==> src/rtl/eqed_pkg.sv <==
// Shared types and constants for the E-QED injection/capture harness.
package eqed_pkg;

  typedef enum logic [1:0] {IDLE, RUN, DONE} eqed_state_t;

  localparam int         MISR_SEED = 1;
  localparam logic [5:0] DEF_POLY  = 6'h03;

endpackage

==> src/rtl/eqed_misr.sv <==
// Multiple-input signature register: shift-left Galois feedback with zero-extended data folded in.
module eqed_misr
  import eqed_pkg::*;
#(
  parameter int             W    = 6,
  parameter int             DW   = 2,
  parameter logic [W-1:0]   POLY = W'(DEF_POLY)
) (
  input  logic          clk,
  input  logic          rst,
  input  logic          clear,
  input  logic          en,
  input  logic [DW-1:0] d,
  output logic [W-1:0]  sig
);

  logic [W-1:0] sig_q;
  logic [W-1:0] sig_d;
  logic [W-1:0] d_ext;

  always_comb begin
    d_ext         = '0;
    d_ext[DW-1:0] = d;
    sig_d = {sig_q[W-2:0], 1'b0} ^ (sig_q[W-1] ? POLY : '0) ^ d_ext;
  end

  always_ff @(posedge clk or negedge rst) begin
    if (!rst) begin
      sig_q <= W'(MISR_SEED);
    end else if (clear) begin
      sig_q <= W'(MISR_SEED);
    end else if (en) begin
      sig_q <= sig_d;
    end
  end

  assign sig = sig_q;

endmodule

==> src/rtl/eqed_inject_ctrl.sv <==
// E-QED harness controller: run FSM, cycle counter, one-shot single-FF flip decoder and
// input/output signature capture with on-chip compare against expected signatures.
module eqed_inject_ctrl
  import eqed_pkg::*;
#(
  parameter int                NUM_FF = 8,
  parameter int                SEL_W  = 4,
  parameter int                CNT_W  = 10,
  parameter int                IN_W   = 2,
  parameter int                OUT_W  = 3,
  parameter int                MISR_W = 6,
  parameter logic [MISR_W-1:0] POLY   = MISR_W'(DEF_POLY)
) (
  input  logic              clk,
  input  logic              rst,
  input  logic              start,
  input  logic [SEL_W-1:0]  inj_sel,
  input  logic [CNT_W-1:0]  inj_cycle,
  input  logic [CNT_W-1:0]  window,
  input  logic [MISR_W-1:0] exp_in_sig,
  input  logic [MISR_W-1:0] exp_out_sig,
  input  logic [IN_W-1:0]   in_data,
  input  logic [OUT_W-1:0]  out_data,
  output logic [NUM_FF-1:0] inj_onehot,
  output logic              injected,
  output logic              busy,
  output logic              done,
  output logic              match,
  output logic [CNT_W-1:0]  cycle_count,
  output logic [MISR_W-1:0] in_sig,
  output logic [MISR_W-1:0] out_sig
);

  localparam logic [SEL_W-1:0] NUM_FF_SEL = SEL_W'(NUM_FF);

  eqed_state_t         state_q, state_d;
  logic [CNT_W-1:0]    cycle_q;
  logic                injected_q;
  logic [SEL_W-1:0]    sel_q;
  logic [CNT_W-1:0]    icyc_q;
  logic [CNT_W-1:0]    win_q;
  logic [MISR_W-1:0]   exp_in_q;
  logic [MISR_W-1:0]   exp_out_q;
  logic                load;
  logic                run_en;

  // Start is only honoured outside RUN, so a start coinciding with the final edge waits for DONE.
  always_comb begin
    state_d = state_q;
    load    = 1'b0;
    case (state_q)
      IDLE, DONE: begin
        if (start) begin
          load    = 1'b1;
          state_d = (window == '0) ? DONE : RUN;
        end
      end
      RUN: begin
        if (cycle_q == win_q) state_d = DONE;
      end
      default: state_d = IDLE;
    endcase
  end

  assign run_en = (state_q == RUN);

  always_comb begin
    inj_onehot = '0;
    if (run_en && !injected_q && (cycle_q == icyc_q) && (sel_q < NUM_FF_SEL)) begin
      inj_onehot = NUM_FF'(1) << sel_q;
    end
  end

  always_ff @(posedge clk or negedge rst) begin
    if (!rst) begin
      state_q    <= IDLE;
      cycle_q    <= CNT_W'(1);
      injected_q <= 1'b0;
      sel_q      <= '0;
      icyc_q     <= '0;
      win_q      <= '0;
      exp_in_q   <= '0;
      exp_out_q  <= '0;
    end else begin
      state_q <= state_d;
      if (load) begin
        cycle_q    <= CNT_W'(1);
        injected_q <= 1'b0;
        sel_q      <= inj_sel;
        icyc_q     <= inj_cycle;
        win_q      <= window;
        exp_in_q   <= exp_in_sig;
        exp_out_q  <= exp_out_sig;
      end else if (run_en) begin
        if (cycle_q != '1) cycle_q <= cycle_q + CNT_W'(1);
        injected_q <= injected_q | (|inj_onehot);
      end
    end
  end

  eqed_misr #(.W(MISR_W), .DW(IN_W), .POLY(POLY)) u_in_misr (
    .clk   (clk),
    .rst   (rst),
    .clear (load),
    .en    (run_en),
    .d     (in_data),
    .sig   (in_sig)
  );

  eqed_misr #(.W(MISR_W), .DW(OUT_W), .POLY(POLY)) u_out_misr (
    .clk   (clk),
    .rst   (rst),
    .clear (load),
    .en    (run_en),
    .d     (out_data),
    .sig   (out_sig)
  );

  assign injected    = injected_q;
  assign busy        = run_en;
  assign done        = (state_q == DONE);
  assign match       = done && (in_sig == exp_in_q) && (out_sig == exp_out_q);
  assign cycle_count = cycle_q;

endmodule

==> config.mk <==
export PLATFORM = asap7
export DESIGN_NAME = eqed_inject_ctrl
export DESIGN_NICKNAME = d
export VERILOG_FILES = /design/src/rtl/eqed_pkg.sv /design/src/rtl/eqed_misr.sv /design/src/rtl/eqed_inject_ctrl.sv
export SDC_FILE = /design/constraint.sdc
export NUM_CORES = 1
export LEC_CHECK = 0
export BUFFER_PORTS_ARGS = -buffer_cell BUFx2_ASAP7_75t_R
export CAP_MARGIN = 30
export CORE_MARGIN = 3
export CORE_UTILIZATION = 40
export CORNER = WC
export DETAILED_ROUTE_END_ITERATION = 10
export PLACE_DENSITY = 0.64
export RECOVER_POWER = 100
export SLEW_MARGIN = 25
export SYNTH_ARGS = -nofsm -noshare
export SYNTH_HDL_FRONTEND = slang
export SYNTH_HIERARCHICAL = 1
export SYNTH_MINIMUM_KEEP_SIZE = 0
export SYNTH_SLANG_ARGS = --single-unit
export TNS_END_PERCENT = 1
==> constraint.sdc <==
# times in ps, capacitances in fF
create_clock -name clk -period 560 [get_ports clk]
set_clock_uncertainty 10 [all_clocks]
set_input_delay 140 -clock clk [delete_from_list [all_inputs] [get_ports clk]]
set_output_delay 140 -clock clk [all_outputs]
set_load 1 [all_outputs]
==> results of run 1 <==
-- final cells by class --
cell class                      instances  area (um2)
Timing Repair Buffer                  101        7.49
Tap cell                               80        2.33
Clock buffer                           15        1.79
Sequential cell                        61        23.1
Inverter                               37        1.65
Fill cell                             666        58.1
Multi-Input combinational cell        218        24.1
Tie cell                               61        2.67
-- power breakdown --
group	switching [W]	internal, W
combinational	0.000117	0.000164
clock	0.0000339	0.0000450
sequential	0.0000376	0.000164
total	0.000189	0.000372
-- synth_stat cells (all sizes together) --
master     count  share of area (%)
BUF           25                5.0
OR4            9                1.8
DFFASRHQN     61                 45
AND4           7                1.5
AND3          21                3.6
AND2           5               0.86
AOI21          4               0.91
OR2            4               0.68
AO32           1               0.23
NOR3           1               0.31
XNOR2         18                5.7
OR5            4               0.97
OR3            7                1.2
AO21          20                3.5
AND5           3               0.68
AO221          5                1.5
OA21          24                4.8
XOR2          17                5.4
OA211         11                2.5
TIEHI          3               0.26
INV           37                3.3
OAI21          3               0.68
NOR2          18                3.1
NAND2         36                6.3
-- metrics by stage --
| stage | cells | power [W] |
|---|---|---|
| floorplan | 402 | 0.000444 |
| global placement | 552 | 0.000476 |
| detailed placement | 552 | 0.000479 |
| CTS | 570 | 0.000563 |
| global route | 573 | 0.000586 |
| finish | 573 | 0.000562 |
-- repair_timing --
action | 4_1_cts | 5_1_grt
setup endpoints to repair | 9 | 9
setup buffers | 3 | 3
endpoints found under the hold margin | 0 | 0
pin swaps | 7 | 2
resized for setup | 14 | 0
-- layer usage --
metal	global-route usage, %	vias to the layer above
M1	-	1364
M2	9.87	1988
M3	9.25	180
M4	2.42	62
M5	2.80	0
M6	0	0
M7	0	-
-- flip-flops by register name, summed over array words and instances (netlist names) --
name,flops
cycle_count,10
exp_in_q,6
exp_out_q,6
icyc_q,10
injected,1
sel_q,4
state_q,2
u_in_misr/sig,6
u_out_misr/sig,6
win_q,10
-- final timing paths --
| path | from | endpoint | depth (start not counted) |
|---|---|---|---|
| setup / recovery | icyc_q[1] | inj_onehot[5] | 5 |
| hold / removal | inj_sel[3] | sel_q[3] | 2 |
| setup reg to reg | state_q[0] | cycle_count[5] | 5 |
| hold reg to reg | win_q[4] | win_q[4] | 2 |
| max in group asynchronous | rst | icyc_q[4] | 2 |
| min in group asynchronous | rst | cycle_count[3] | 1 |
-- cells by family (layout without fill, tap and decap cells) --
kind of cell | Yosys count | count (layout) | share of synthesized area, %
xor+xnor | 35 | 35 | 11.1
buf+inv | 62 | 153 | 8.28
other cells | 3 | 61 | 0.257
flops | 61 | 61 | 45.3
simple gates | 115 | 115 | 21.0
compound gates | 68 | 68 | 14.1
-- worst register-to-register path: stages, from the launching register on --
cell and delay [ps]:
DFFASRHQNx1 95, BUFx2 61, NAND2x1 35, BUFx2 182, AND3x1 99, OR3x1 27
==> impl_metrics.toml, run 1 <==
[die]
die_y_um = 17.3
core_um2 = 121
dieArea_um2 = 299
fp.dieW_um = 17.3
io_pins = 78
start_util_pct = 42.1
num_rows = 40

[final_layout]
finish.utilization_pct = 52.1
fin_nets = 533
drive_gt1_share_pct = 42.4
diodes = 0
fin_area_um2 = 63.2
final_cell_mix = "94 x BUFx2, 61 x DFFASRHQNx1, 61 x TIEHIx1"
final_common_cell = "BUFx2"
synthToLayoutAreaGrowth_pct = 23.7

[cts]
numClockSinks = 61
cts_buffers = 9
clockRootBuffer = "BUFx4"
clk_latency_ps = 90
clk_path_buf_depth = 2
htree_levels = 3
clk_pin_slew_worst_paths_ps = 31
cts_tree = "done"
hold_buffers = 0

[detailed_routing]
m3_length_um = 570
wl_per_cell_um = 2.12
drt_iter0_markers = 78
drt_pass1_iterations = 3
num_vias = 3594
drt-m2-wl_um = 440
top_layer = "M5"
routed-wl-m4_um = 115
drc = 0
via_per_inst = 6.27
drtAntennaViolNets = 0
drt_wl_total_mm = 1.22

[global_routing]
grt_pass1_wl_mm = 1.86
track_usage_pct = 4.95
global_route.overflow_total = 0
grt_max_degree = 58
grt_pass1_vias = 3377

[synthesis]
ys_ff_latch = 61
ys_seq_area_share_pct = 45.3
syn_inst = 344
ys_warn_count = 34
synth.avg_cell_area_um2 = 0.149
synthesis.area_um2 = 51.1
yosysUniqueCellTypes = 37

[timing]
hold_violations = 0
maxSlewViolCount = 58
fin_tns_setup_ps = -203
rsz0062_at_grt = "true"
fmax_mhz = 1700
fin_ws_ps = -26.8
worstMarginPinSlew_ps = 377
fin_hold_ws_ps = 67.8
fin_crit_ps = 587
setup_viol = 9
slew_headroom_pct = -17.7
fin_crit_sh_pct = 105

[setup_path]
cp_slowest_stage_delay_ps = 103
rrSetupSlack_ps = 22
critPathKind = "register to output port"
cpLargestDelayFamily = "simple AND/OR/NAND/NOR gates"
cp_num_buf_inv = 1
crit_required_ps = 410
crit_path_end_kind = "output port"
cp_max_fo = 4
cp_data_arrival_time_ps = 437
slowest_stage = "DFFASRHQNx1"
path_cells = "XNOR2x2 > AND4x2 > AND5x2 > AND3x1 > BUFx3"
startpoint_type = "register"

[place]
place.gp.congestion = 0.567
place_ws_ps = 48.6
postPlaceCellArea_um2 = 60.4
dpl.hpwl_um = 957
port_buffers = 77

[run]
maxCapViolations = 0

[status]
status = "finished, violations left"
violations = "slew limit, setup timing"

[hold_path]
hold_path_class = "input port to register"

[pwr]
p_leak_nw = 613
p_per_area_nw_per_um2 = 8890
ir_drop_uv = 3830
Power figures use the tool's default switching activity.
==> run 2: changes to the inputs <==
Settings changed: CORE_MARGIN 3 to 1, REMOVE_ABC_BUFFERS set to 1.
==> run 2 against run 1 <==
  * The flow still finishes with violations (slew limit, setup timing)
  * Die area shrank 41%
  * Clock power is essentially flat
  * Sequential share of layout area grew 0.10 points
  * Sequential power is essentially flat
  * Largest cell class unchanged
  * Routed wire length shrank 15%
  * Power shrank 1.2%
  * Worst hold slack gained 0.71 ps
  * Critical path type unchanged
  * Register-to-register slack lost 5 ps
  * First-iteration DRC count grew 6.4%
  * Largest power group unchanged
  * Non-clock buffer count shrank 3
==> impl_metrics.toml, run 2 (synthesis results as in run 1) <==
[final_layout]
synthToLayoutAreaGrowth_pct = 23.4
fin_nets = 530
fill_cells = 672
diodes = 0
final_cell_mix = "91 x BUFx2, 61 x DFFASRHQNx1, 61 x TIEHIx1"
finish.utilization_pct = 50.7
drive_gt1_share_pct = 41.8
final_common_cell = "BUFx2"

[cts]
cts_tree = "done"
clk_latency_ps = 89
htree_levels = 3
numClockSinks = 61
cts_buffers = 9
hold_buffers = 0
clk_pin_slew_worst_paths_ps = 30
clk_path_buf_depth = 2
clockRootBuffer = "BUFx4"

[hold_path]
hold_path.startpoint = "exp_in_sig[0]"
holdPathEnd = "exp_in_q[0]"
hold_path_class = "input port to register"
hold_path_depth = 2

[setup_path]
rr_startpoint = "state_q[0]"
worst-r2r-cell-count = 5
cp_data_arrival_time_ps = 440
rrSetupSlack_ps = 17
cp_slowest_stage_delay_ps = 100
slowest_stage = "DFFASRHQNx1"
startpoint_type = "register"
crit_required_ps = 410
path_cells = "XNOR2x2 > AND4x2 > AND5x2 > AND3x1 > BUFx3"
crit_path_end_kind = "output port"
critPathKind = "register to output port"
cp_num_buf_inv = 1
worstReg2RegEnd = "cycle_count[5]"
cp_max_fo = 4
cpLargestDelayFamily = "simple AND/OR/NAND/NOR gates"

[detailed_routing]
via_per_inst = 6.13
drt_iter0_markers = 83
drt_pass1_iterations = 3
wl_per_cell_um = 1.80
num_vias = 3506
drtAntennaViolNets = 0
drt_wl_total_mm = 1.03
drc = 0

[timing]
rsz0062_at_grt = "true"
fmax_mhz = 1690
hold_violations = 0
slew_headroom_pct = -19.7
fin_crit_ps = 590
maxSlewViolCount = 58
fin_tns_setup_ps = -239
worstMarginPinSlew_ps = 383
fin_ws_ps = -30.1
fin_crit_sh_pct = 105
setup_viol = 9

[place]
port_buffers = 77
place.gp.congestion = 0.533
dpl.hpwl_um = 778

[pwr]
total_power_w = 0.000555
p_leak_nw = 610
ir_drop_uv = 4350
p_per_area_nw_per_um2 = 8810

[global_routing]
global_route.overflow_total = 0
grt_pass1_wl_mm = 1.66
grt_max_degree = 58
track_usage_pct = 7.33
grt_pass1_vias = 3434

[status]
status = "finished, violations left"
violations = "slew limit, setup timing"

[die]
start_util_pct = 41.1
fp.dieW_um = 13.3
io_pins = 78
num_rows = 41
core_um2 = 124
dieArea_um2 = 177
die_y_um = 13.3

[run]
maxCapViolations = 0
[run 2: cell types whose count changed in the layout (fill, tap and decap cells not counted), sizes merged]
cell,before,now
BUF,116,113
[run 2: how the worst max path moves through the flow]
stage / start / endpoint / slack (ps) / cells past startpoint
after floorplan: state_q[0] / u_in_misr/sig[1] / -442 / 5
after global placement: icyc_q[9] / inj_onehot[3] / 58 / 5
after detailed placement: icyc_q[9] / inj_onehot[4] / 51 / 5
after CTS: icyc_q[5] / inj_onehot[4] / -38 / 5
after global routing: cycle_count[8] / inj_onehot[4] / -46 / 5
final: cycle_count[8] / inj_onehot[4] / -30 / 5
[run 2: report_power, final]
| part | switching (W) | total, W | leakage (nW) | internal, W |
|---|---|---|---|---|
| combinational | 0.000113 | 0.000275 | 430 | 0.000162 |
| clock | 0.0000340 | 0.0000790 | 30.9 | 0.0000450 |
| sequential | 0.0000371 | 0.000201 | 148 | 0.000164 |
[run 2: repair_timing]
| action | in CTS | in global routing |
|---|---|---|
| gates resized for setup | 12 | 1 |
| endpoints found under the setup margin | 9 | 9 |
| pin swaps | 5 | 2 |
| setup buffers | 1 | 3 |
| gates cloned | 0 | 0 |
[run 2: per-layer routing]
layer / routed length (um) / vias up / track usage (%) / part of all wire (%)
M7: 0 / - / 0 / 0
M6: 0 / 0 / 0 / 0
M5: 46 / 0 / 3.34 / 4.5
M4: 80 / 48 / 2.53 / 7.8
M3: 484 / 181 / 14.0 / 47
M2: 419 / 1920 / 16.5 / 41
M1: - / 1357 / - / -
[run 2: metrics by stage]
step	instance area, um2	hold WS (ps)	cells	setup WS [ps]
final	63.0	68.5	572	-30.1
after global routing	63.0	62.7	572	-46.2
after CTS	63.0	65.6	569	-38.1
after detailed placement	60.4	96.6	553	51.0
after global placement	60.4	96.9	553	58.3
after floorplan	51.1	87.2	377	-442
[run 2: cell type report]
class	instances	area, um2	area share [%]
flip-flops and latches	61	23.1	36.7
tie cells	61	2.67	4.23
repair buffers	98	7.28	11.5
inverters	37	1.63	2.59
well taps	82	2.39	3.79
clock buffers	15	1.79	2.85
multi-input cells	218	24.1	38.3
